The PDK used here is ASAP7 with modified .lib files: the timing, capacitance and power values were changed, while the .lef, .gds and wire RC files are unchanged. All results below are for the modified .lib, and differ from what the original PDK gives.

$ cat config.mk
export PLATFORM = asap7
export DESIGN_NAME = mem_bus_arbiter_flat
export DESIGN_NICKNAME = d
export VERILOG_FILES = /design/src/rtl/mem_bus_arbiter_if.sv /design/src/rtl/mem_bus_arbiter.sv /design/src/flat_wrapper.sv
export SDC_FILE = /design/constraint.sdc
export NUM_CORES = 1
export LEC_CHECK = 0
export ABC_AREA = 1
export BC_NLDM_LIB_FILES = /design/modified/asap7sc7p5t_AO_RVT_FF_nldm_211120.lib /design/modified/asap7sc7p5t_INVBUF_RVT_FF_nldm_220122.lib /design/modified/asap7sc7p5t_OA_RVT_FF_nldm_211120.lib /design/modified/asap7sc7p5t_SIMPLE_RVT_FF_nldm_211120.lib /design/modified/asap7sc7p5t_SEQ_RVT_FF_nldm_220123.lib
export BUFFER_PORTS_ARGS = -buffer_cell BUFx2_ASAP7_75t_R
export CAP_MARGIN = 20
export CORE_MARGIN = 1.5
export CORE_UTILIZATION = 50
export CORNER = BC
export CTS_CLUSTER_DIAMETER = 20
export DETAILED_ROUTE_END_ITERATION = 16
export PLACE_DENSITY = 0.95
export SLEW_MARGIN = 10
export SYNTH_ARGS = -nofsm -noshare
export SYNTH_HDL_FRONTEND = slang
export SYNTH_SLANG_ARGS = --single-unit
$ cat constraint.sdc
# times in ps, capacitances in fF
create_clock -name clk -period 1030 [get_ports clk]
set_input_delay 154.5 -clock clk [delete_from_list [all_inputs] [get_ports clk]]
set_output_delay 154.5 -clock clk [all_outputs]
set_load 3 [all_outputs]
$ cat src/rtl/mem_bus_arbiter_if.sv
// rtl/mem_bus_arbiter_if.sv - Client-side and memory-side bus bundle for mem_bus_arbiter
interface mem_bus_arbiter_if #(
  parameter int N_CLIENTS       = 4,
  parameter int ADDR_W          = 32,
  parameter int DATA_W          = 32,
  parameter int MAX_OUTSTANDING = 4
);
  localparam int CNT_W = $clog2(MAX_OUTSTANDING + 1);

  // Client request side (packed per client: client i at [i*W +: W])
  logic [N_CLIENTS-1:0]        cl_req_valid;
  logic [N_CLIENTS-1:0]        cl_req_ready;
  logic [N_CLIENTS-1:0]        cl_req_write;
  logic [N_CLIENTS*ADDR_W-1:0] cl_req_addr;
  logic [N_CLIENTS*DATA_W-1:0] cl_req_wdata;

  // Client response side (data broadcast, strobe one-hot)
  logic [N_CLIENTS-1:0]        cl_rsp_valid;
  logic [DATA_W-1:0]           cl_rsp_rdata;

  // Shared memory side
  logic                        mem_req_valid;
  logic                        mem_req_ready;
  logic                        mem_req_write;
  logic [ADDR_W-1:0]           mem_req_addr;
  logic [DATA_W-1:0]           mem_req_wdata;
  logic                        mem_rsp_valid;
  logic [DATA_W-1:0]           mem_rsp_rdata;

  // Status
  logic [CNT_W-1:0]            outstanding;
  logic                        err_unexpected_rsp;

  // Arbiter view
  modport slave (
    input  cl_req_valid, cl_req_write, cl_req_addr, cl_req_wdata,
    input  mem_req_ready, mem_rsp_valid, mem_rsp_rdata,
    output cl_req_ready, cl_rsp_valid, cl_rsp_rdata,
    output mem_req_valid, mem_req_write, mem_req_addr, mem_req_wdata,
    output outstanding, err_unexpected_rsp
  );

  // Harness view (clients plus memory model)
  modport master (
    output cl_req_valid, cl_req_write, cl_req_addr, cl_req_wdata,
    output mem_req_ready, mem_rsp_valid, mem_rsp_rdata,
    input  cl_req_ready, cl_rsp_valid, cl_rsp_rdata,
    input  mem_req_valid, mem_req_write, mem_req_addr, mem_req_wdata,
    input  outstanding, err_unexpected_rsp
  );
endinterface

$ cat src/rtl/mem_bus_arbiter.sv
// rtl/mem_bus_arbiter.sv - Round-robin N-client memory arbiter with in-order response routing
module mem_bus_arbiter #(
  parameter int N_CLIENTS       = 4,
  parameter int ADDR_W          = 32,
  parameter int DATA_W          = 32,
  parameter int MAX_OUTSTANDING = 4
) (
  input  logic              clk,
  input  logic              rst_n,
  mem_bus_arbiter_if.slave  bus
);
  localparam int IDX_W = $clog2(N_CLIENTS);
  localparam int PTR_W = $clog2(MAX_OUTSTANDING);
  localparam int CNT_W = $clog2(MAX_OUTSTANDING + 1);

  localparam logic [IDX_W-1:0] LAST_RST = IDX_W'(N_CLIENTS - 1);
  localparam logic [CNT_W-1:0] CNT_FULL = CNT_W'(MAX_OUTSTANDING);

  // Arbitration and ID FIFO state
  logic [IDX_W-1:0] last_q, last_d;
  logic [IDX_W-1:0] id_mem_q [MAX_OUTSTANDING];
  logic [IDX_W-1:0] id_mem_d [MAX_OUTSTANDING];
  logic [PTR_W-1:0] wr_ptr_q, wr_ptr_d;
  logic [PTR_W-1:0] rd_ptr_q, rd_ptr_d;
  logic [CNT_W-1:0] count_q, count_d;
  logic             err_q, err_d;

  logic [IDX_W-1:0] winner;
  logic [IDX_W-1:0] head;
  logic             found;
  logic             fifo_full;
  logic             fifo_empty;
  logic             push;
  logic             pop;

  // Round-robin search starting just after the last granted client; with no
  // valid requester the winner defaults to last+1 so the mux stays defined.
  always_comb begin
    found  = 1'b0;
    winner = IDX_W'((int'(last_q) + 1) % N_CLIENTS);
    for (int k = 1; k <= N_CLIENTS; k++) begin
      if (!found && bus.cl_req_valid[(int'(last_q) + k) % N_CLIENTS]) begin
        found  = 1'b1;
        winner = IDX_W'((int'(last_q) + k) % N_CLIENTS);
      end
    end
  end

  assign fifo_full  = (count_q == CNT_FULL);
  assign fifo_empty = (count_q == '0);
  assign head       = id_mem_q[rd_ptr_q];

  // A full FIFO blocks the grant even if a pop frees a slot this cycle.
  assign bus.mem_req_valid = found && !fifo_full;
  assign bus.mem_req_write = bus.cl_req_write[winner];
  assign bus.mem_req_addr  = bus.cl_req_addr[int'(winner)*ADDR_W +: ADDR_W];
  assign bus.mem_req_wdata = bus.cl_req_wdata[int'(winner)*DATA_W +: DATA_W];

  assign push = bus.mem_req_valid && bus.mem_req_ready;
  assign pop  = bus.mem_rsp_valid && !fifo_empty;

  assign bus.cl_req_ready = push ? (N_CLIENTS'(1) << winner) : '0;
  assign bus.cl_rsp_valid = pop  ? (N_CLIENTS'(1) << head)   : '0;
  assign bus.cl_rsp_rdata = bus.mem_rsp_rdata;

  assign bus.outstanding        = count_q;
  assign bus.err_unexpected_rsp = err_q;

  // Next-state for pointer, FIFO, counter and the sticky spurious-response flag
  always_comb begin
    last_d   = last_q;
    id_mem_d = id_mem_q;
    wr_ptr_d = wr_ptr_q;
    rd_ptr_d = rd_ptr_q;
    err_d    = err_q;
    if (push) begin
      id_mem_d[wr_ptr_q] = winner;
      wr_ptr_d           = wr_ptr_q + PTR_W'(1);
      last_d             = winner;
    end
    if (pop) begin
      rd_ptr_d = rd_ptr_q + PTR_W'(1);
    end
    if (bus.mem_rsp_valid && fifo_empty) begin
      err_d = 1'b1;
    end
    count_d = count_q + CNT_W'(push) - CNT_W'(pop);
  end

  // State registers; reset gives client 0 first priority and drops in-flight IDs
  always_ff @(posedge clk or negedge rst_n) begin
    if (!rst_n) begin
      last_q   <= LAST_RST;
      wr_ptr_q <= '0;
      rd_ptr_q <= '0;
      count_q  <= '0;
      err_q    <= 1'b0;
      for (int i = 0; i < MAX_OUTSTANDING; i++) begin
        id_mem_q[i] <= '0;
      end
    end else begin
      last_q   <= last_d;
      wr_ptr_q <= wr_ptr_d;
      rd_ptr_q <= rd_ptr_d;
      count_q  <= count_d;
      err_q    <= err_d;
      id_mem_q <= id_mem_d;
    end
  end
endmodule

$ cat src/flat_wrapper.sv
// flat-port wrapper written by rule: the top's interface ports become plain ports
module mem_bus_arbiter_flat 
#(
  parameter int N_CLIENTS       = 4,
  parameter int ADDR_W          = 32,
  parameter int DATA_W          = 32,
  parameter int MAX_OUTSTANDING = 4
)
  (clk, rst_n, bus_cl_req_valid, bus_cl_req_write, bus_cl_req_addr, bus_cl_req_wdata, bus_mem_req_ready, bus_mem_rsp_valid, bus_mem_rsp_rdata, bus_cl_req_ready, bus_cl_rsp_valid, bus_cl_rsp_rdata, bus_mem_req_valid, bus_mem_req_write, bus_mem_req_addr, bus_mem_req_wdata, bus_outstanding, bus_err_unexpected_rsp);
  mem_bus_arbiter_if #(.N_CLIENTS(N_CLIENTS), .ADDR_W(ADDR_W), .DATA_W(DATA_W), .MAX_OUTSTANDING(MAX_OUTSTANDING)) bus_i ();
  input  logic clk;
  input  logic rst_n;
  input wire logic [$bits(bus_i.cl_req_valid)-1:0] bus_cl_req_valid;
  input wire logic [$bits(bus_i.cl_req_write)-1:0] bus_cl_req_write;
  input wire logic [$bits(bus_i.cl_req_addr)-1:0] bus_cl_req_addr;
  input wire logic [$bits(bus_i.cl_req_wdata)-1:0] bus_cl_req_wdata;
  input wire logic [$bits(bus_i.mem_req_ready)-1:0] bus_mem_req_ready;
  input wire logic [$bits(bus_i.mem_rsp_valid)-1:0] bus_mem_rsp_valid;
  input wire logic [$bits(bus_i.mem_rsp_rdata)-1:0] bus_mem_rsp_rdata;
  output wire logic [$bits(bus_i.cl_req_ready)-1:0] bus_cl_req_ready;
  output wire logic [$bits(bus_i.cl_rsp_valid)-1:0] bus_cl_rsp_valid;
  output wire logic [$bits(bus_i.cl_rsp_rdata)-1:0] bus_cl_rsp_rdata;
  output wire logic [$bits(bus_i.mem_req_valid)-1:0] bus_mem_req_valid;
  output wire logic [$bits(bus_i.mem_req_write)-1:0] bus_mem_req_write;
  output wire logic [$bits(bus_i.mem_req_addr)-1:0] bus_mem_req_addr;
  output wire logic [$bits(bus_i.mem_req_wdata)-1:0] bus_mem_req_wdata;
  output wire logic [$bits(bus_i.outstanding)-1:0] bus_outstanding;
  output wire logic [$bits(bus_i.err_unexpected_rsp)-1:0] bus_err_unexpected_rsp;
  assign bus_i.cl_req_valid = bus_cl_req_valid;
  assign bus_i.cl_req_write = bus_cl_req_write;
  assign bus_i.cl_req_addr = bus_cl_req_addr;
  assign bus_i.cl_req_wdata = bus_cl_req_wdata;
  assign bus_i.mem_req_ready = bus_mem_req_ready;
  assign bus_i.mem_rsp_valid = bus_mem_rsp_valid;
  assign bus_i.mem_rsp_rdata = bus_mem_rsp_rdata;
  assign bus_cl_req_ready = bus_i.cl_req_ready;
  assign bus_cl_rsp_valid = bus_i.cl_rsp_valid;
  assign bus_cl_rsp_rdata = bus_i.cl_rsp_rdata;
  assign bus_mem_req_valid = bus_i.mem_req_valid;
  assign bus_mem_req_write = bus_i.mem_req_write;
  assign bus_mem_req_addr = bus_i.mem_req_addr;
  assign bus_mem_req_wdata = bus_i.mem_req_wdata;
  assign bus_outstanding = bus_i.outstanding;
  assign bus_err_unexpected_rsp = bus_i.err_unexpected_rsp;
  mem_bus_arbiter #(.N_CLIENTS(N_CLIENTS), .ADDR_W(ADDR_W), .DATA_W(DATA_W), .MAX_OUTSTANDING(MAX_OUTSTANDING)) u_core (.clk(clk), .rst_n(rst_n), .bus(bus_i));
endmodule
$ cat asap7_excerpts/config.mk
# Some lines of asap7/config.mk
# A value set with ?= is a default, which the design's own settings replace.
export DONT_USE_CELLS          = *x1p*_ASAP7* *xp*_ASAP7*
export DONT_USE_CELLS          += SDF* ICG*
export IO_PLACER_H             ?= M4
export IO_PLACER_V             ?= M5
export MIN_ROUTING_LAYER       ?= M2
export MIN_CLK_ROUTING_LAYER   ?= M4
export MAX_ROUTING_LAYER       ?= M7
$ cat asap7_excerpts/tech.lef
# Some lines of asap7/lef/asap7_tech_1x_201209.lef
LAYER M1
  TYPE ROUTING ;
  DIRECTION VERTICAL ;
  PITCH 0.036 ;
  WIDTH 0.018 ;
END M1
LAYER M2
  TYPE ROUTING ;
  DIRECTION HORIZONTAL ;
  WIDTH 0.018 ;
  PITCH 0.045 0.036 ;
END M2
LAYER M3
  TYPE ROUTING ;
  DIRECTION VERTICAL ;
  PITCH 0.036 ;
  WIDTH 0.018 ;
END M3
LAYER M4
  TYPE ROUTING ;
  DIRECTION HORIZONTAL ;
  PITCH 0.048 ;
  WIDTH 0.024 ;
END M4
LAYER M5
  TYPE ROUTING ;
  DIRECTION VERTICAL ;
  PITCH 0.048 ;
  WIDTH 0.024 ;
END M5
LAYER M6
  TYPE ROUTING ;
  DIRECTION HORIZONTAL ;
  PITCH 0.064 ;
  WIDTH 0.032 ;
END M6
LAYER M7
  TYPE ROUTING ;
  DIRECTION VERTICAL ;
  PITCH 0.064 ;
  WIDTH 0.032 ;
  TYPE ROUTING ;
  DIRECTION VERTICAL ;
END M7
# Some lines of asap7/lef/asap7sc7p5t_28_R_1x_220121a.lef
SITE asap7sc7p5t
  CLASS CORE ;
  SIZE 0.054 BY 0.270 ;
END asap7sc7p5t
$ cat asap7_excerpts/setRC.tcl
# Some lines of asap7/setRC.tcl
# kohm/um and fF/um, for estimates until the routed wires are extracted.
set_layer_rc -layer M2 -resistance 4.62311E-02 -capacitance 1.84542E-01
set_layer_rc -layer M3 -resistance 3.63251E-02 -capacitance 1.53955E-01
set_layer_rc -layer M4 -resistance 2.03083E-02 -capacitance 1.89434E-01
set_layer_rc -layer M5 -resistance 1.93005E-02 -capacitance 1.71593E-01
set_layer_rc -layer M6 -resistance 1.18619E-02 -capacitance 1.76146E-01
set_layer_rc -layer M7 -resistance 1.25311E-02 -capacitance 1.47030E-01
set_wire_rc -signal -resistance 3.23151E-02 -capacitance 1.73323E-01
set_wire_rc -clock -resistance 5.13971E-02 -capacitance 1.44549E-01
$ cat asap7_excerpts/modified/cells.lib
/* Modified .lib (not the original ASAP7 values) */
/* An excerpt, not the whole library; the values are the modified ones that the flow read. Cells:
   for some kinds of gate, the type with the most instances after synthesis of run 1. It also covers
   part of the worst setup path after synthesis of run 1. Delay tables are given for some arcs of
   that path, cut to the rows and columns near its slews and loads. Where several tables fit an
   arc's edges, the slowest sets its delay; tables that set no delay on this path are left out. The
   other tables are samples, cut to their first index points. Units and nominal conditions, the same
   in each file, are given once. Other cells, attributes and tables are omitted. */
/* /design/modified/asap7sc7p5t_AO_RVT_FF_nldm_211120.lib (modified) */
library (asap7sc7p5t_AO_RVT_FF_nldm_211120) {
  delay_model : table_lookup;
  capacitive_load_unit (1,ff);
  leakage_power_unit : "1pW";
  time_unit : "1ps";
  voltage_unit : "1V";
  input_threshold_pct_fall : 50;
  input_threshold_pct_rise : 50;
  nom_voltage : 0.77;
  output_threshold_pct_fall : 50;
  output_threshold_pct_rise : 50;
  slew_lower_threshold_pct_fall : 10;
  slew_lower_threshold_pct_rise : 10;
  slew_upper_threshold_pct_fall : 90;
  slew_upper_threshold_pct_rise : 90;
  lu_table_template (delay_template_7x7_x1) {
    variable_1 : input_net_transition;
    variable_2 : total_output_net_capacitance;
  }
  power_lut_template (power_template_7x7_x1) {
    variable_1 : input_transition_time;
    variable_2 : total_output_net_capacitance;
  }
  cell (AOI21x1_ASAP7_75t_R) {
    area : 0.11664;
    leakage_power () {
      value : 89.6798;
    }
    pin (Y) {
      direction : output;
      function : "(!A1 * !B) + (!A2 * !B)";
      timing () {
        related_pin : "B";
        timing_sense : negative_unate;
        timing_type : combinational;
        when : "(A1 * !A2)";
        cell_fall (delay_template_7x7_x1) {
          index_1 ("10, 20, 40");
          index_2 ("0.72, 1.44, 2.88");
          values ( \
            "6.55353, 8.20327, 10.8982", \
            "8.25877, 10.3964, 13.8028", \
            "10.4715, 13.2891, 17.8471" \
          );
        }
      }
      internal_power () {
        related_pin : "B";
        when : "(!A1 * !A2)";
        rise_power (power_template_7x7_x1) {
          index_1 ("5, 10");
          index_2 ("0.36, 0.72, 1.44");
          values ( \
            "0.354032, 0.359244, 0.364662", \
            "0.348074, 0.350966, 0.356067" \
          );
        }
      }
    }
    pin (A1) {
      direction : input;
      capacitance : 1.1902;
      rise_capacitance : 1.17435;
      fall_capacitance : 1.1902;
    }
    pin (A2) {
      direction : input;
      capacitance : 1.04618;
      rise_capacitance : 1.04529;
      fall_capacitance : 1.04618;
    }
    pin (B) {
      direction : input;
      capacitance : 1.19196;
      rise_capacitance : 1.19196;
      fall_capacitance : 1.18956;
    }
  }
}
/* /design/modified/asap7sc7p5t_INVBUF_RVT_FF_nldm_220122.lib (modified) */
library (asap7sc7p5t_INVBUF_RVT_FF_nldm_211120) {
  lu_table_template (delay_template_7x7_x1) {
    variable_1 : input_net_transition;
    variable_2 : total_output_net_capacitance;
  }
  power_lut_template (power_template_7x7_x1) {
    variable_1 : input_transition_time;
    variable_2 : total_output_net_capacitance;
  }
  cell (BUFx2_ASAP7_75t_R) {
    area : 0.0729;
    leakage_power () {
      value : 49.5778;
    }
    pin (Y) {
      direction : output;
      function : "A";
      timing () {
        related_pin : "A";
        timing_sense : positive_unate;
        timing_type : combinational;
        cell_rise (delay_template_7x7_x1) {
          index_1 ("20, 40");
          index_2 ("11.52, 23.04");
          values ( \
            "31.5634, 46.9775", \
            "35.4734, 50.8943" \
          );
        }
      }
    }
    pin (A) {
      direction : input;
      capacitance : 0.69245;
      rise_capacitance : 0.69245;
      fall_capacitance : 0.692047;
    }
  }
  cell (INVx1_ASAP7_75t_R) {
    area : 0.04374;
    leakage_power () {
      value : 33.9208;
    }
    pin (Y) {
      direction : output;
      function : "!A";
      timing () {
        related_pin : "A";
        timing_sense : negative_unate;
        timing_type : combinational;
        cell_rise (delay_template_7x7_x1) {
          index_1 ("5, 10, 20");
          index_2 ("0.72, 1.44, 2.88");
          values ( \
            "5.40546, 7.46082, 11.4855", \
            "6.94372, 9.21103, 13.2176", \
            "9.12066, 12.1323, 16.878" \
          );
        }
      }
      internal_power () {
        related_pin : "A";
        rise_power (power_template_7x7_x1) {
          index_1 ("5, 10");
          index_2 ("0.72, 1.44, 2.88");
          values ( \
            "0.226365, 0.233135, 0.23869", \
            "0.217951, 0.222025, 0.226149" \
          );
        }
      }
    }
    pin (A) {
      direction : input;
      capacitance : 0.656367;
      rise_capacitance : 0.656331;
      fall_capacitance : 0.656367;
    }
  }
}
/* /design/modified/asap7sc7p5t_OA_RVT_FF_nldm_211120.lib (modified) */
library (asap7sc7p5t_OA_RVT_FF_nldm_211120) {
  lu_table_template (delay_template_7x7_x1) {
    variable_1 : input_net_transition;
    variable_2 : total_output_net_capacitance;
  }
  power_lut_template (power_template_7x7_x1) {
    variable_1 : input_transition_time;
    variable_2 : total_output_net_capacitance;
  }
  cell (OAI21x1_ASAP7_75t_R) {
    area : 0.11664;
    leakage_power () {
      value : 72.3439;
    }
    pin (Y) {
      direction : output;
      function : "(!A1 * !A2) + (!B)";
      timing () {
        related_pin : "A1";
        timing_sense : negative_unate;
        timing_type : combinational;
        cell_rise (delay_template_7x7_x1) {
          index_1 ("5, 10, 20");
          index_2 ("0.72, 1.44, 2.88");
          values ( \
            "9.60637, 12.0205, 16.6912", \
            "11.5032, 13.8794, 18.5645", \
            "14.6688, 17.6079, 22.6264" \
          );
        }
      }
      internal_power () {
        related_pin : "B";
        when : "(!A1 * A2)";
        rise_power (power_template_7x7_x1) {
          index_1 ("5, 10, 20");
          index_2 ("0.72, 1.44, 2.88");
          values ( \
            "0.457298, 0.46614, 0.478438", \
            "0.446704, 0.45204, 0.463314", \
            "0.44683, 0.45088, 0.455099" \
          );
        }
      }
    }
    pin (A1) {
      direction : input;
      capacitance : 1.40031;
      rise_capacitance : 1.40031;
      fall_capacitance : 1.38416;
    }
    pin (A2) {
      direction : input;
      capacitance : 1.21918;
      rise_capacitance : 1.2177;
      fall_capacitance : 1.21918;
    }
    pin (B) {
      direction : input;
      capacitance : 1.55815;
      rise_capacitance : 1.55745;
      fall_capacitance : 1.55815;
    }
  }
}
/* /design/modified/asap7sc7p5t_SIMPLE_RVT_FF_nldm_211120.lib (modified) */
library (asap7sc7p5t_SIMPLE_RVT_FF_nldm_250407) {
  lu_table_template (delay_template_7x7) {
    variable_1 : input_net_transition;
    variable_2 : total_output_net_capacitance;
  }
  cell (AND2x2_ASAP7_75t_R) {
    area : 0.08748;
    cell_leakage_power : 73.1116;
    leakage_power () {
      value : 73.1116;
    }
    pin (Y) {
      direction : output;
      function : "(A * B)";
      timing () {
        related_pin : "A";
        timing_sense : positive_unate;
        timing_type : combinational;
        cell_rise (delay_template_7x7) {
          index_1 ("5, 10, 20");
          index_2 ("1.44, 2.88, 5.76");
          values ( \
            "24.6285, 28.8456, 36.1202", \
            "26.2723, 30.4854, 37.7504", \
            "29.2061, 33.4416, 40.7281" \
          );
        }
      }
    }
    pin (A) {
      direction : input;
      capacitance : 0.712564;
      rise_capacitance : 0.712564;
      fall_capacitance : 0.698337;
    }
    pin (B) {
      direction : input;
      capacitance : 0.727034;
      rise_capacitance : 0.725935;
      fall_capacitance : 0.727034;
    }
  }
  cell (FAx1_ASAP7_75t_R) {
    area : 0.20412;
    cell_leakage_power : 168.699;
    leakage_power () {
      value : 168.699;
    }
    pin (CON) {
      direction : output;
      function : "(!A * !B) + (!A * !CI) + (!B * !CI)";
      timing () {
        related_pin : "A";
        timing_sense : negative_unate;
        timing_type : combinational;
        cell_rise (delay_template_7x7) {
          index_1 ("5, 10, 20");
          index_2 ("0.72, 1.44, 2.88");
          values ( \
            "15.5912, 19.7869, 28.086", \
            "17.0944, 21.3042, 29.628", \
            "19.8444, 24.0539, 32.3987" \
          );
        }
      }
    }
    pin (SN) {
      direction : output;
      function : "(A * B * !CI) + (A * !B * CI) + (!A * B * CI) + (!A * !B * !CI)";
    }
    pin (A) {
      direction : input;
      capacitance : 2.18631;
      rise_capacitance : 2.18631;
      fall_capacitance : 2.1843;
    }
    pin (B) {
      direction : input;
      capacitance : 2.39892;
      rise_capacitance : 2.39542;
      fall_capacitance : 2.39892;
    }
    pin (CI) {
      direction : input;
      capacitance : 1.76688;
      rise_capacitance : 1.76447;
      fall_capacitance : 1.76688;
    }
  }
  cell (NAND2x1_ASAP7_75t_R) {
    area : 0.08748;
    cell_leakage_power : 75.2135;
    leakage_power () {
      value : 75.2135;
    }
    pin (Y) {
      direction : output;
      function : "(!A) + (!B)";
      timing () {
        related_pin : "B";
        timing_sense : negative_unate;
        timing_type : combinational;
        cell_fall (delay_template_7x7) {
          index_1 ("10, 20");
          index_2 ("1.44, 2.88");
          values ( \
            "12.875, 17.7062", \
            "15.9339, 22.1181" \
          );
        }
      }
    }
    pin (A) {
      direction : input;
      capacitance : 1.03582;
      rise_capacitance : 1.03582;
      fall_capacitance : 1.0035;
    }
    pin (B) {
      direction : input;
      capacitance : 1.03733;
      rise_capacitance : 1.03578;
      fall_capacitance : 1.03733;
    }
  }
  cell (NOR2x1_ASAP7_75t_R) {
    area : 0.08748;
    cell_leakage_power : 50.4602;
    leakage_power () {
      value : 50.4602;
    }
    pin (Y) {
      direction : output;
      function : "(!A * !B)";
    }
    pin (A) {
      direction : input;
      capacitance : 1.45985;
      rise_capacitance : 1.41069;
      fall_capacitance : 1.45985;
    }
    pin (B) {
      direction : input;
      capacitance : 1.47961;
      rise_capacitance : 1.47961;
      fall_capacitance : 1.47699;
    }
  }
  cell (NOR2x2_ASAP7_75t_R) {
    area : 0.1458;
    pin (Y) {
      direction : output;
      function : "(!A * !B)";
      timing () {
        related_pin : "A";
        timing_sense : negative_unate;
        timing_type : combinational;
        cell_fall (delay_template_7x7) {
          index_1 ("20, 40");
          index_2 ("2.88, 5.76, 11.52");
          values ( \
            "13.4106, 17.3945, 24.4579", \
            "17.3128, 22.482, 30.8903" \
          );
        }
      }
    }
    pin (A) {
      direction : input;
      capacitance : 2.82514;
      rise_capacitance : 2.73197;
      fall_capacitance : 2.82514;
    }
    pin (B) {
      direction : input;
      capacitance : 2.98362;
      rise_capacitance : 2.98362;
      fall_capacitance : 2.97796;
    }
  }
  cell (OR2x2_ASAP7_75t_R) {
    area : 0.08748;
    cell_leakage_power : 85.4392;
    leakage_power () {
      value : 85.4392;
    }
    pin (Y) {
      direction : output;
      function : "(A) + (B)";
    }
    pin (A) {
      direction : input;
      capacitance : 0.562637;
      rise_capacitance : 0.550281;
      fall_capacitance : 0.562637;
    }
    pin (B) {
      direction : input;
      capacitance : 0.560601;
      rise_capacitance : 0.560601;
      fall_capacitance : 0.560042;
    }
  }
  cell (OR4x2_ASAP7_75t_R) {
    area : 0.11664;
    pin (Y) {
      direction : output;
      function : "(A) + (B) + (C) + (D)";
      timing () {
        related_pin : "A";
        timing_sense : positive_unate;
        timing_type : combinational;
        cell_fall (delay_template_7x7) {
          index_1 ("5, 10, 20");
          index_2 ("5.76, 11.52, 23.04");
          values ( \
            "34.6184, 42.7621, 56.8532", \
            "35.5943, 43.7569, 57.8315", \
            "38.0668, 46.2215, 60.3024" \
          );
        }
      }
    }
    pin (A) {
      direction : input;
      capacitance : 0.643814;
      rise_capacitance : 0.643814;
      fall_capacitance : 0.642689;
    }
    pin (B) {
      direction : input;
      capacitance : 0.601691;
      rise_capacitance : 0.590228;
      fall_capacitance : 0.601691;
    }
    pin (C) {
      direction : input;
      capacitance : 0.599449;
      rise_capacitance : 0.587497;
      fall_capacitance : 0.599449;
    }
    pin (D) {
      direction : input;
      capacitance : 0.617121;
      rise_capacitance : 0.603693;
      fall_capacitance : 0.617121;
    }
  }
  cell (TIEHIx1_ASAP7_75t_R) {
    area : 0.04374;
    cell_leakage_power : 0.518908;
    leakage_power () {
      value : 0.518908;
    }
    pin (H) {
      direction : output;
      function : "1";
    }
  }
  cell (XOR2x2_ASAP7_75t_R) {
    area : 0.16038;
    cell_leakage_power : 113.558;
    leakage_power () {
      value : 113.558;
    }
    pin (Y) {
      direction : output;
      function : "(A * !B) + (!A * B)";
      timing () {
        related_pin : "A";
        timing_sense : non_unate;
        timing_type : combinational;
        cell_rise (delay_template_7x7) {
          index_1 ("10, 20");
          index_2 ("5.76, 11.52");
          values ( \
            "30.4603, 38.1077", \
            "32.9283, 40.5777" \
          );
        }
      }
    }
    pin (A) {
      direction : input;
      capacitance : 1.18503;
      rise_capacitance : 1.09328;
      fall_capacitance : 1.18503;
    }
    pin (B) {
      direction : input;
      capacitance : 1.28727;
      rise_capacitance : 1.28727;
      fall_capacitance : 1.27949;
    }
  }
}
/* /design/modified/asap7sc7p5t_SEQ_RVT_FF_nldm_220123.lib (modified) */
library (asap7sc7p5t_SEQ_RVT_FF_nldm_220123) {
  lu_table_template (delay_template_7x7) {
    variable_1 : input_net_transition;
    variable_2 : total_output_net_capacitance;
  }
  cell (DFFASRHQNx1_ASAP7_75t_R) {
    area : 0.37908;
    leakage_power () {
      value : 125.843;
    }
    pin (QN) {
      direction : output;
      function : "IQN";
      timing () {
        related_pin : "CLK";
        timing_sense : non_unate;
        timing_type : rising_edge;
        cell_rise (delay_template_7x7) {
          index_1 ("5, 10");
          index_2 ("0.72, 1.44, 2.88");
          values ( \
            "57.263, 62.7375, 71.7734", \
            "59.6115, 65.1016, 74.1418" \
          );
        }
      }
    }
    pin (CLK) {
      direction : input;
      capacitance : 0.719507;
      rise_capacitance : 0.719507;
      fall_capacitance : 0.71923;
    }
    pin (D) {
      direction : input;
      capacitance : 0.891503;
      rise_capacitance : 0.891503;
      fall_capacitance : 0.887331;
    }
    pin (RESETN) {
      direction : input;
      capacitance : 1.14816;
      rise_capacitance : 1.14816;
      fall_capacitance : 1.14443;
    }
    pin (SETN) {
      direction : input;
      capacitance : 1.66518;
      rise_capacitance : 1.66182;
      fall_capacitance : 1.66518;
    }
    ff (IQN,IQNN) {
      clear : "!SETN";
      clocked_on : "CLK";
      next_state : "!D";
      preset : "!RESETN";
    }
  }
}
(results with the modified .lib)
### After elaboration in Yosys (flattened, before gate mapping)

Index checks and enable logic that the tools add are counted.

| storage, ports and cells | value |
|---|---|
| word-level logic and storage cells | 83 |
| bits in registers | 18 |
| bits of input ports | 300 |

| cells by class | value |
|---|---|
| magnitude comparators | 8 |
| multiplexer cells | 29 |
| add/subtract/negate cells | 8 |
| bitwise gates (word level) | 6 |
| equal/unequal tests | 1 |
| reduce and logical (&&, ||, !) cells | 18 |
| shift operators | 4 |

Operators by type and width:

| operator | number |
|---|---|
| variable part select 128 x 8 -> 32 bit | 2 |
| < comparator 3 x 4 -> 1 bit (second input constant) | 4 |
| two-way mux 1 bit | 13 |
| two-way mux 2 bit | 6 |
| binary-select mux 1 bit (select 2 bit) | 5 |
| adder 2 x 1 -> 2 bit (second input constant) | 4 |
| bitwise mux 8 bit | 1 |
| logical AND 1 bit | 8 |
| two-way mux 4 bit | 2 |
| OR reduction 2 bit | 4 |
| left shift 1 x 2 -> 4 bit (first input constant) | 2 |
| >= comparator 3 bit (second input constant) | 2 |
| inverter 2 -> 3 bit | 2 |
| zero test 1 bit | 5 |
| adder 2 bit (second input constant) | 2 |
| AND 1 bit (first input constant) | 4 |
| binary-select mux 2 bit (select 2 bit) | 1 |
| demux 2 bit (select 2 bit) | 1 |
| adder 3 x 1 -> 3 bit | 1 |
| == test 3 bit (second input constant) | 1 |
| zero test 3 bit | 1 |
| < comparator 2 x 3 -> 1 bit (second input constant) | 1 |
| < comparator 3 x 1 -> 1 bit (second input constant) | 1 |
| subtractor 3 x 1 -> 3 bit | 1 |

### Longest topological paths before layout

Gate-level depths: netlist of run 1.

| depth | value |
|---|---|
| depth after elaboration | 20 |
| depth in mapped cells | 14 |

### Least setup slack after synthesis of run 1

No wires, ideal clock.

| timing | value |
|---|---|
| path kind | in2out |
| start point | input port bus_cl_req_valid[1] |
| end point | output port bus_mem_req_addr[27] |
| path buffers | 1 |
| slack | 505.0 ps |
| arrival time | 370.5 ps |
| data required time | 875.5 ps |
| cell stages on the path | 11 |
| cell sequence | INVx1 NAND2x1 AOI21x1 NOR2x2 OR4x2 INVx2 AOI21x1 XOR2x2 BUFx2 AOI21x1 NOR2x1 |

| between the ends | value |
|---|---|
| cells in the longest elaborated chain, start to end | 14 |

Ends and longest elaborated chain:

| element | RTL line | text |
|---|---|---|
| from (decl) | flat_wrapper.sv:13 | `input wire logic [$bits(bus_i.cl_req_valid)-1:0] bus_cl_req_valid;` |
| binary-select mux 1 bit (select 2 bit) | mem_bus_arbiter.sv:42 | `if (!found && bus.cl_req_valid[(int'(last_q) + k) % N_CLIENTS]) begin` |
| two-way mux 1 bit (implied by the code) (2 in a row) | mem_bus_arbiter.sv:42 |  |
| two-way mux 1 bit | mem_bus_arbiter.sv:42 |  |
| zero test 1 bit | mem_bus_arbiter.sv:42 |  |
| logical AND 1 bit | mem_bus_arbiter.sv:42 |  |
| two-way mux 1 bit | mem_bus_arbiter.sv:42 |  |
| zero test 1 bit | mem_bus_arbiter.sv:42 |  |
| logical AND 1 bit | mem_bus_arbiter.sv:42 |  |
| two-way mux 1 bit | mem_bus_arbiter.sv:42 |  |
| zero test 1 bit | mem_bus_arbiter.sv:42 |  |
| logical AND 1 bit | mem_bus_arbiter.sv:42 |  |
| two-way mux 2 bit * | mem_bus_arbiter.sv:42 |  |
| variable part select 128 x 8 -> 32 bit * | mem_bus_arbiter.sv:56 | `assign bus.mem_req_addr = bus.cl_req_addr[int'(winner)*ADDR_W +: ADDR_W];` |
| to (decl) | flat_wrapper.sv:25 | `output wire logic [$bits(bus_i.mem_req_addr)-1:0] bus_mem_req_addr;` |

Every way passes the cells marked *; elsewhere a longest branch is shown, timed or not. The select of a mux whose other input is x is not followed.

### Worst setup path in the final report of run 1

| timing | value |
|---|---|
| start point | register u_core.last_q[0] |
| end point | output port bus_mem_req_wdata[9] |

| between the ends | value |
|---|---|
| cells in the longest elaborated chain, start to end | 15 |

Ends and longest elaborated chain:

| element | RTL line | text |
|---|---|---|
| from (decl) | mem_bus_arbiter.sv:20 | `logic [IDX_W-1:0] last_q, last_d;` |
| from (signal assigned) | mem_bus_arbiter.sv:102 | `last_q <= last_d;` |
| adder 2 x 1 -> 2 bit | mem_bus_arbiter.sv:40, mem_bus_arbiter.sv:42, mem_bus_arbiter.sv:44 |  |
| binary-select mux 1 bit (select 2 bit) | mem_bus_arbiter.sv:42 |  |
| two-way mux 1 bit (implied by the code) (2 in a row) | mem_bus_arbiter.sv:42 |  |
| two-way mux 1 bit | mem_bus_arbiter.sv:42 |  |
| zero test 1 bit | mem_bus_arbiter.sv:42 |  |
| logical AND 1 bit | mem_bus_arbiter.sv:42 |  |
| two-way mux 1 bit | mem_bus_arbiter.sv:42 |  |
| zero test 1 bit | mem_bus_arbiter.sv:42 |  |
| logical AND 1 bit | mem_bus_arbiter.sv:42 |  |
| two-way mux 1 bit | mem_bus_arbiter.sv:42 |  |
| zero test 1 bit | mem_bus_arbiter.sv:42 |  |
| logical AND 1 bit | mem_bus_arbiter.sv:42 |  |
| two-way mux 2 bit * | mem_bus_arbiter.sv:42 |  |
| variable part select 128 x 8 -> 32 bit * | mem_bus_arbiter.sv:57 | `assign bus.mem_req_wdata = bus.cl_req_wdata[int'(winner)*DATA_W +: DATA_W];` |
| to (decl) | flat_wrapper.sv:26 | `output wire logic [$bits(bus_i.mem_req_wdata)-1:0] bus_mem_req_wdata;` |

Marked as above.

### The excerpt's cells in the synthesized netlist of run 1

Cells by type:

| library cell | number | total area (um^2) |
|---|---|---|
| AOI21x1 | 289 | 33.709 |
| INVx1 | 287 | 12.553 |
| OAI21x1 | 132 | 15.396 |
| NOR2x1 | 82 | 7.173 |
| BUFx2 | 67 | 4.884 |
| DFFASRHQNx1 | 18 | 6.823 |
| NAND2x1 | 14 | 1.225 |
| XOR2x2 | 10 | 1.604 |
| OR2x2 | 9 | 0.787 |
| AND2x2 | 6 | 0.525 |
| NOR2x2 | 4 | 0.583 |
| FAx1 | 1 | 0.204 |
| OR4x2 | 1 | 0.117 |
| TIEHIx1 | 1 | 0.044 |
| other types (13) | 65 | 6.546 |
| total | 986 | 92.175 |

### Slew, load and delay along the worst setup path after synthesis of run 1

No wires, ideal clock.

| launch | value |
|---|---|
| path kind | in2out |
| arrival at the input port | 154.5 ps |

Arcs:

| library cell | pins | transitions | input transition (ps) | load (fF) | cell delay (ps) |
|---|---|---|---|---|---|
| INVx1 | A -> Y | fall -> rise | 0.0 | 1.60 | 6.1 |
| NAND2x1 | B -> Y | rise -> fall | 10.9 | 2.09 | 15.4 |
| AOI21x1 | A2 -> Y | fall -> rise | 21.0 | 2.73 | 16.7 |
| NOR2x2 | A -> Y | rise -> fall | 22.9 | 4.64 | 16.5 |
| OR4x2 | A -> Y | fall -> fall | 19.5 | 6.76 | 39.4 |
| INVx2 | A -> Y | fall -> rise | 24.5 | 4.18 | 15.0 |
| AOI21x1 | B -> Y | rise -> fall | 18.8 | 2.37 | 12.3 |
| XOR2x2 | A -> Y | fall -> rise | 15.7 | 6.04 | 32.2 |
| BUFx2 | A -> Y | rise -> rise | 21.2 | 12.29 | 32.8 |
| AOI21x1 | B -> Y | rise -> fall | 39.6 | 1.48 | 13.4 |
| NOR2x1 | B -> Y | fall -> rise | 16.9 | 3.00 | 16.2 |

| end of the path | value |
|---|---|
| arrival time | 370.5 ps |
| data required time | 875.5 ps |
| slack | 505.0 ps |

(results with the modified .lib)
==> results.cfg, run 1 <==
[synthesis]
ys_ff_latch = 18
synth_commonest_cells = AOI21x1, INVx1, OAI21x1, NOR2x1, BUFx2
netlist_area_um2 = 92.2
ys_types = 27
synth_top_area_cell = AOI21x1
synth-warning-count = 1
synth_most_common_cell = AOI21x1
async_reset_ff_share_pct = 100
ys_top_cells_by_area = AOI21x1, OAI21x1, INVx1
ys.flop_type = DFFASRHQNx1
syn-mean-instance-area_um2 = 0.0935
synth-seq-area-share_pct = 7.40
synth_top_area_share_pct = 36.6
synth_cells = 986

[drt]
vias_per_cell = 6.69
first_iter_violations = 128
wl_m3_um = 1200
vias = 9035
m2_length_um = 853
wire_per_inst_um = 2.06
first_pass_iters = 3
drc = 0
wirelength_um = 2780
route.m4.wl_um = 391
drtAntennaViolNets = 0

[global_route]
grt_pass1_vias = 8463
grt_overflow = 0
grt_max_degree = 76
grt_usage_pct = 11.8
grt_pass1_wl_um = 4300

[sta]
finalSetupViolations = 0
skew_ps = 2.45
relSlewSlack_pct = 28.3
hold_viol = 0
drv_slew = 0
fmax_mhz = 1300
rsz0062_at_grt = no
worst_pin_slew_ps = 229
min_period_ps = 771
tns_ps = 0
period_share_pct = 74.8

[hold_path]
min-delay-start = u_core.id_mem_q[5]
min_to = u_core.id_mem_q[5]
hold_class = reg -> reg
hold-path-cell-count = 3

[cells_and_area]
drive_gt1_share_pct = 31.4
antennaDiodeCount = 0
nets = 1556
syn_to_final_growth_pct = 23.1
fill_cells = 864

[worst_setup_path]
cp_top_family = flip-flops
startpoint_type = flop
arrival_ps = 616
crit_required_ps = 876
critPathMaxFanout = 36
critPathSlowestCell = DFFASRHQNx1
crit_path_end_kind = primary output
rrSetupSlack_ps = 535
r2r_start = u_core.last_q[0]
crit_top_cell = AOI21x1
r2r_end = u_core.bus.outstanding[2]
cpPeakStageDelay_ps = 150
crit_path_cell_trace = INVx3 -> OR2x2 -> AOI21x1 -> NOR2x2 -> OR4x2 -> INVx2 -> AOI21x1 -> XOR2x2 -> BUFx3 -> AOI21x1 -> NOR2x1 -> BUFx2
reg2reg_depth = 10
worst-path-buf-inv = 4
crit_type = reg -> out

[job]
drv_cap = 0

[placed_design]
gp_congestion = 0.574
numPortBuffers = 345
dp_hpwl_um = 2310

[floorplanning]
fp.coreArea_um2 = 179
die_w_um = 16.6
fp-row-count = 49
dieHeight_um = 16.6
io_pins = 410
die-area_um2 = 275
initial_core_util_pct = 51.4

[clock_network]
clk_pin_slew_worst_paths_ps = 19
insertion_delay_ps = 41
cts_buffers = 3
cts_tree = built
cts_htree_levels = 1
cts_setup_buffers = 0
clock_sinks = 18
cts_resized = 0
cts_buffer_depth = 2
cts-root-buf = BUFx4
holdBufCountCts = 0

[status]
status = finished, final reports clean
-- layer usage --
| layer | vias up | global-route usage [%] | share of wire (%) |
|---|---|---|---|
| M7 | - | 0 | 0 |
| M6 | 2 | 0.946 | 0.83 |
| M5 | 28 | 7.49 | 11 |
| M2 | 4503 | 24.6 | 31 |
| M3 | 722 | 21.3 | 43 |
| M4 | 260 | 4.39 | 14 |
| M1 | 3520 | - | - |
-- registers in the layout, indices dropped and copies added (netlist names) --
register / cells
u_core.last_q: 2
u_core.id_mem_q: 8
u_core.rd_ptr_q: 2
u_core.bus.outstanding: 3
u_core.bus.err_unexpected_rsp: 1
u_core.wr_ptr_q: 2
-- through the flow --
step / hold WS (ps) / util [%] / cell area (µm²) / cells / setup slack (ps)
2_1_floorplan: 60.5 / - / 92.9 / 1003 / 505
3_3_place_gp: 62.7 / 62.9 / 113 / 1347 / 343
3_5_place_dp: 63.3 / 62.9 / 113 / 1347 / 334
4_1_cts: 63.4 / 63.1 / 113 / 1350 / 286
5_1_grt: 65.8 / 63.3 / 113 / 1351 / 247
6_report: 63.2 / 63.3 / 113 / 1351 / 259
-- worst max path at each step --
stage	startpoint	to	slack (ps)	cells after the start
4_1_cts	u_core.last_q[0]	bus_mem_req_addr[31]	286	13
6_report	u_core.last_q[0]	bus_mem_req_wdata[9]	259	12
3_5_place_dp	u_core.last_q[0]	bus_mem_req_addr[31]	334	13
5_1_grt	u_core.last_q[0]	bus_mem_req_wdata[4]	247	12
3_3_place_gp	u_core.last_q[0]	bus_mem_req_addr[31]	343	13
2_1_floorplan	bus_cl_req_valid[1]	bus_mem_req_addr[27]	505	11
-- worst register-to-register path: stages, from the launching register on --
cell and delay (ps):
DFFASRHQNx1 150, INVx3 34, OR2x2 26, AOI21x1 15, NOR2x2 25, NOR3x1 13
AO21x1 19, NOR2x1 64, AND2x2 75, FAx1 25, XOR2x2 31
-- cell usage in the layout, fill, tap and decap left out --
master and count:
XNOR2x2 1, AO32x1 1, BUFx3 6, BUFx2 345
INVx1 287, AO21x1 10, INVx3 1, AND2x2 6
OR2x2 8, BUFx6f 3, NAND2x2 1, NOR2x2 4
NOR2x1 82, XOR2x2 10, AOI21x1 289, TIEHIx1 18
BUFx16f 1, OR2x4 1, INVx2 1, OA21x2 1
NAND2x1 14, BUFx4 3, FAx1 1, OAI21x1 132
OR4x2 1, OR4x1 1, AND3x1 6, DFFASRHQNx1 18
NOR3x1 1
-- kinds of logic after synthesis --
logic type | count (synthesis) | share of synthesized area (%)
AO/OA/AOI/OAI | 433 | 54.5
XOR/XNOR | 11 | 1.91
adder cells (fa/ha/maj) | 1 | 0.221
buffers and inverters | 397 | 23.6
flip-flops | 18 | 7.40
other | 1 | 0.0475
AND/OR/NAND/NOR | 125 | 12.3
-- final cells by class --
type | count | area, µm² | area share, %
Clock buffer | 3 | 0.306 | 0.270
Inverter | 289 | 12.7 | 11.2
Timing Repair Buffer | 355 | 26.4 | 23.3
Tie cell | 18 | 0.787 | 0.694
Multi-Input combinational cell | 570 | 63.5 | 56.0
Sequential cell | 18 | 6.82 | 6.02
Tap cell | 98 | 2.86 | 2.52
Power of run 1 is left out: the tool's default activity adds up to more than one toggle a clock period on the data nets, which glitch-free logic cannot reach.
==> run 2, diff against run 1 <==
--- a/config.mk
+++ b/config.mk
@@ -5,16 +5,16 @@
 export SDC_FILE = /design/constraint.sdc
 export NUM_CORES = 1
 export LEC_CHECK = 0
-export ABC_AREA = 1
+export ABC_AREA = 0
 export BC_NLDM_LIB_FILES = /design/modified/asap7sc7p5t_AO_RVT_FF_nldm_211120.lib /design/modified/asap7sc7p5t_INVBUF_RVT_FF_nldm_220122.lib /design/modified/asap7sc7p5t_OA_RVT_FF_nldm_211120.lib /design/modified/asap7sc7p5t_SIMPLE_RVT_FF_nldm_211120.lib /design/modified/asap7sc7p5t_SEQ_RVT_FF_nldm_220123.lib
 export BUFFER_PORTS_ARGS = -buffer_cell BUFx2_ASAP7_75t_R
 export CAP_MARGIN = 20
 export CORE_MARGIN = 1.5
-export CORE_UTILIZATION = 50
+export CORE_UTILIZATION = 39
 export CORNER = BC
 export CTS_CLUSTER_DIAMETER = 20
 export DETAILED_ROUTE_END_ITERATION = 16
-export PLACE_DENSITY = 0.95
+export PLACE_DENSITY = 0.89
 export SLEW_MARGIN = 10
 export SYNTH_ARGS = -nofsm -noshare
 export SYNTH_HDL_FRONTEND = slang
==> constraint.sdc (replaced) <==
# times in ps, capacitances in fF
create_clock -name clk -period 630 [get_ports clk]
set_input_delay 94.5 -clock clk [delete_from_list [all_inputs] [get_ports clk]]
set_output_delay 94.5 -clock clk [all_outputs]
set_load 3 [all_outputs]
(results with the modified .lib)
==> results.cfg, run 2 <==
[synthesis]
synth_top_area_cell = AO221x1
ys.flop_type = DFFASRHQNx1
syn-mean-instance-area_um2 = 0.118
ys_types = 38
synth_top_area_share_pct = 26.3
ys_top_cells_by_area = AO221x1, AND3x1, AND2x4
async_reset_ff_share_pct = 100
synth_most_common_cell = AND3x1
synth-seq-area-share_pct = 10.3
ys_ff_latch = 18
synth_cells = 562
netlist_area_um2 = 66.6
synth-warning-count = 1
synth_commonest_cells = AND3x1, AO221x1, BUFx2, AND2x4, INVx1

[drt]
vias_per_cell = 8.14
drtAntennaViolNets = 0
drc = 0
vias = 7487
first_pass_iters = 4
first_iter_violations = 398
wirelength_um = 2530
wire_per_inst_um = 2.74

[worst_setup_path]
r2r_start = u_core.bus.outstanding[1]
reg2reg_depth = 8
arrival_ps = 414
critPathMaxFanout = 44
startpoint_type = flop
crit_path_end_kind = primary output
crit_start = u_core.last_q[0]
crit_required_ps = 536
crit_type = reg -> out

[global_route]
grt_overflow = 0
grt_max_degree = 95
grt_pass1_vias = 6553
grt_usage_pct = 10.9
grt_pass1_wl_um = 3640

[sta]
skew_ps = 1.96
fmax_mhz = 1970
drv_slew = 0
tns_ps = 0
relSlewSlack_pct = 31.2
rsz0062_at_grt = no
min_period_ps = 509
worst_pin_slew_ps = 220
hold_viol = 0
finalSetupViolations = 0
period_share_pct = 80.7

[power]
combPwrFrac_pct = 87.7
p_seq_share_pct = 10.3
ir_drop_mv = 4.22
power_leakage_nw = 41.6
internal-power_mw = 0.832
p_total_mw = 1.51
swShare_pct = 45.0
p_switching_mw = 0.681
p_clk_share_pct = 2.0
power_density_nw_per_um2 = 17400

[cells_and_area]
syn_to_final_growth_pct = 31.0
layout_commonest_cell = BUFx2
largest_reg_flops = 8
fill_cells = 854
final_cell_mix = BUFx2, AND3x1, AO221x1, AND2x4, INVx1
drive_gt1_share_pct = 57.0
nets = 1129
antennaDiodeCount = 0
fin_area_um2 = 87.2
largest_register = u_core.id_mem_q

[clock_network]
insertion_delay_ps = 40
cts_htree_levels = 1
cts_buffer_depth = 2
cts-root-buf = BUFx4
clock_sinks = 18
cts_buffers = 3
cts_setup_buffers = 0
cts_resized = 0
clk_pin_slew_worst_paths_ps = 18
holdBufCountCts = 0
cts_tree = built

[placed_design]
numPortBuffers = 345
dpl_cell_area_um2 = 86.9
dp_hpwl_um = 2000
gp_congestion = 0.584

[status]
status = finished, final reports clean

[floorplanning]
io_pins = 410
fp.coreArea_um2 = 165
dieHeight_um = 16.1
fp-row-count = 47
die_w_um = 16.1
die-area_um2 = 258
initial_core_util_pct = 40.3

[job]
drv_cap = 0

[hold_path]
hold_class = in -> async
-- run 2: cell types whose count changed after synthesis, moves of 11 or more --
cell     change
NOR2x1      -75
AND3x1     +128
INVx1      -267
AND2x4      +66
AOI21x1    -288
OAI21x1    -128
AO221x2     +11
BUFx3       -13
AO221x1    +120
-- run 2: worst paths after layout --
check                                             to  slack (ps)
max                             bus_mem_req_wdata[0]         121
min                               u_core.id_mem_q[5]          49
max reg2reg                u_core.bus.outstanding[2]         278
min reg2reg                       u_core.id_mem_q[5]          63
max in group asynchronous           u_core.last_q[0]         523
min in group clk                  u_core.id_mem_q[5]          63
-- run 2: logic make-up (layout without fill, tap and decap cells) --
family,Yosys count,count (layout),share of synthesized area (%)
flip-flops,18,18,10.3
AND/OR/NAND/NOR,236,236,37.1
buffers and inverters,131,378,15.5
AO/OA/AOI/OAI,168,168,35.1
XOR/XNOR,7,7,1.69
other,1,18,0.0657
adder cells (fa/ha/maj),1,1,0.307
-- run 2: area by class of cell --
cell class | count | area, µm² | share of cell area (%)
clock buffer | 3 | 0.306 | 0.351
tap | 94 | 2.74 | 3.14
timing repair buffer | 354 | 26.2 | 30.0
sequential | 18 | 6.82 | 7.83
multi-input combinational | 412 | 49.4 | 56.7
inverter | 21 | 0.933 | 1.07
tie | 18 | 0.787 | 0.903
-- run 2: metal layers --
metal,share of wire (%),routed length [µm],GRT usage [%]
M2,29,725,22.6
M3,38,967,17.4
M4,19,492,5.70
M5,12,310,7.65
M6,1.1,29,1.35
M7,0,0,0
-- run 2: stage by stage --
| stage | utilization [%] | hold slack (ps) | std cells | setup slack [ps] |
|---|---|---|---|---|
| final | 52.8 | 49.2 | 920 | 121 |
| after global routing | 52.8 | 47.8 | 920 | 110 |
| after floorplan | - | 54.5 | 579 | 265 |
| after CTS | 52.8 | 50.3 | 920 | 136 |
| after global placement | 52.6 | 60.3 | 917 | 171 |
| after detailed placement | 52.6 | 62.2 | 917 | 170 |
-- run 2: critical path, cell delays in order, from the launching register on --
cell and delay [ps]:
DFFASRHQNx1 95, NAND2x1 34, OA21x2 25, OA222x2 67, BUFx3 45, AO221x1 31
AND2x4 24, BUFx2 18
-- run 2: power by group through the flow --
stage | Combinational, mW | Clock [mW] | Sequential, mW
after detailed placement | 1.32 | 0 | 0.157
after CTS | 1.33 | 0.0310 | 0.155
after global routing | 1.37 | 0.0321 | 0.157
after global placement | 1.32 | 0 | 0.156
final | 1.33 | 0.0309 | 0.155
after floorplan | 1.14 | 0 | 0.149
(Power assumes the default switching activity.)
==> run 3, diff against run 2 <==
==> constraint.sdc (replaced) <==
# times in ps, capacitances in fF
create_clock -name clk -period 466 [get_ports clk]
set_input_delay 69.9 -clock clk [delete_from_list [all_inputs] [get_ports clk]]
set_output_delay 69.9 -clock clk [all_outputs]
set_load 3 [all_outputs]
(results with the modified .lib)
==> results.cfg, run 3 (synthesis results as in run 2) <==
[clock_network]
cts_htree_levels = 1
cts_buffers = 3
cts_buffer_depth = 2
clk_pin_slew_worst_paths_ps = 19
cts_setup_buffers = 0
clock_sinks = 18
holdBufCountCts = 0
cts_tree = built
insertion_delay_ps = 41
cts-root-buf = BUFx4
cts_resized = 0

[placed_design]
dp_hpwl_um = 2060
numPortBuffers = 345
gp_congestion = 0.585

[sta]
fin_hold_ws_ps = 22.4
hold_viol = 0
period_share_pct = 98.5
min_period_ps = 459
skew_ps = 2.11
worst_pin_slew_ps = 172
drv_slew = 0
finalSetupViolations = 0
fmax_mhz = 2180
tns_ps = 0
rsz0062_at_grt = no
relSlewSlack_pct = 46.4

[worst_setup_path]
startpoint_type = flop
crit_required_ps = 396
crit_path_end_kind = primary output
arrival_ps = 389
crit_type = reg -> out
critPathMaxFanout = 56

[floorplanning]
io_pins = 410
initial_core_util_pct = 40.3
dieHeight_um = 16.1
fp-row-count = 47
die-area_um2 = 258
fp.coreArea_um2 = 165
die_w_um = 16.1

[drt]
first_iter_violations = 460
wire_per_inst_um = 2.76
drtAntennaViolNets = 0
drc = 0
wirelength_um = 2560
first_pass_iters = 5
vias = 7453
vias_per_cell = 8.05

[global_route]
grt_pass1_wl_um = 3680
grt_pass1_vias = 6592
grt_max_degree = 79
grt_overflow = 0
grt_usage_pct = 11.0

[cells_and_area]
drive_gt1_share_pct = 57.3
largest_register = u_core.id_mem_q
antennaDiodeCount = 0
layout_commonest_cell = BUFx2
nets = 1134
largest_reg_flops = 8
syn_to_final_growth_pct = 32.1
final_cell_mix = BUFx2, AND3x1, AO221x1, AND2x4, INVx1

[power]
p_total_mw = 2.06
power_leakage_nw = 42.0
power_density_nw_per_um2 = 23400
ir_drop_mv = 7.33

[hold_path]
hold_class = in -> async

[status]
status = finished, final reports clean

[job]
drv_cap = 0
## run 3: changes by cell type in the layout (fill, tap and decap cells not counted)
cell	previous run	this run
BUFx6f	4	7
BUFx4f	0	1
BUFx3	5	7
## run 3: cell type report
type	instances	area [µm²]
inverters	21	0.933
flip-flops and latches	18	6.82
multi-input cells	412	49.4
fillers	801	77.2
well taps	94	2.74
tie cells	18	0.787
repair buffers	359	26.8
clock buffers	4	0.423
## run 3: critical path, stage by stage (launching register included)
cell and delay, ps:
DFFASRHQNx1 100, XNOR2x2 33, AO21x2 21, BUFx3 34
AND3x1 53, AO221x1 25, AND2x4 27, BUFx2 17
## run 3: path summary, 6_finish.rpt
kind	cells past startpoint	from	slack [ps]	endpoint
max	7	u_core.last_q[1]	7	bus_mem_req_addr[8]
min	1	rst_n	22	u_core.id_mem_q[5]
max reg2reg	8	u_core.bus.outstanding[1]	117	u_core.bus.outstanding[2]
min reg2reg	1	u_core.id_mem_q[5]	62	u_core.id_mem_q[5]
max in group asynchronous	1	rst_n	386	u_core.last_q[1]
min in group clk	2	bus_mem_rsp_valid	38	u_core.bus.err_unexpected_rsp
## run 3: routing by layer
layer  vias to the layer above  routed length, µm  track usage, %
M6                           0                 30            1.35
M3                         882               1020            18.8
M1                        2665                  -               -
M5                          38                307            7.00
M4                         245                472            5.55
M7                           -                  0               0
M2                        3623                726            22.5
## run 3: power by group
part / switching [mW] / leakage [nW] / internal, mW
clock: 0.0242 / 0.180 / 0.0261
sequential: 0.0381 / 1.42 / 0.167
combinational: 0.865 / 40.4 / 0.936
total: 0.927 / 42.0 / 1.13
## run 3: through the flow
| step | worst slack, ps | area (µm²) | utilization (%) | std cells |
|---|---|---|---|---|
| 6_report | 6.98 | 87.9 | 53.2 | 926 |
| 5_1_grt | 6.59 | 87.9 | 53.2 | 926 |
| 4_1_cts | 27.8 | 87.8 | 53.2 | 925 |
| 3_5_place_dp | 77.5 | 87.4 | 52.9 | 921 |
| 3_3_place_gp | 79.6 | 87.4 | 52.9 | 921 |
| 2_1_floorplan | 127 | 67.3 | - | 579 |
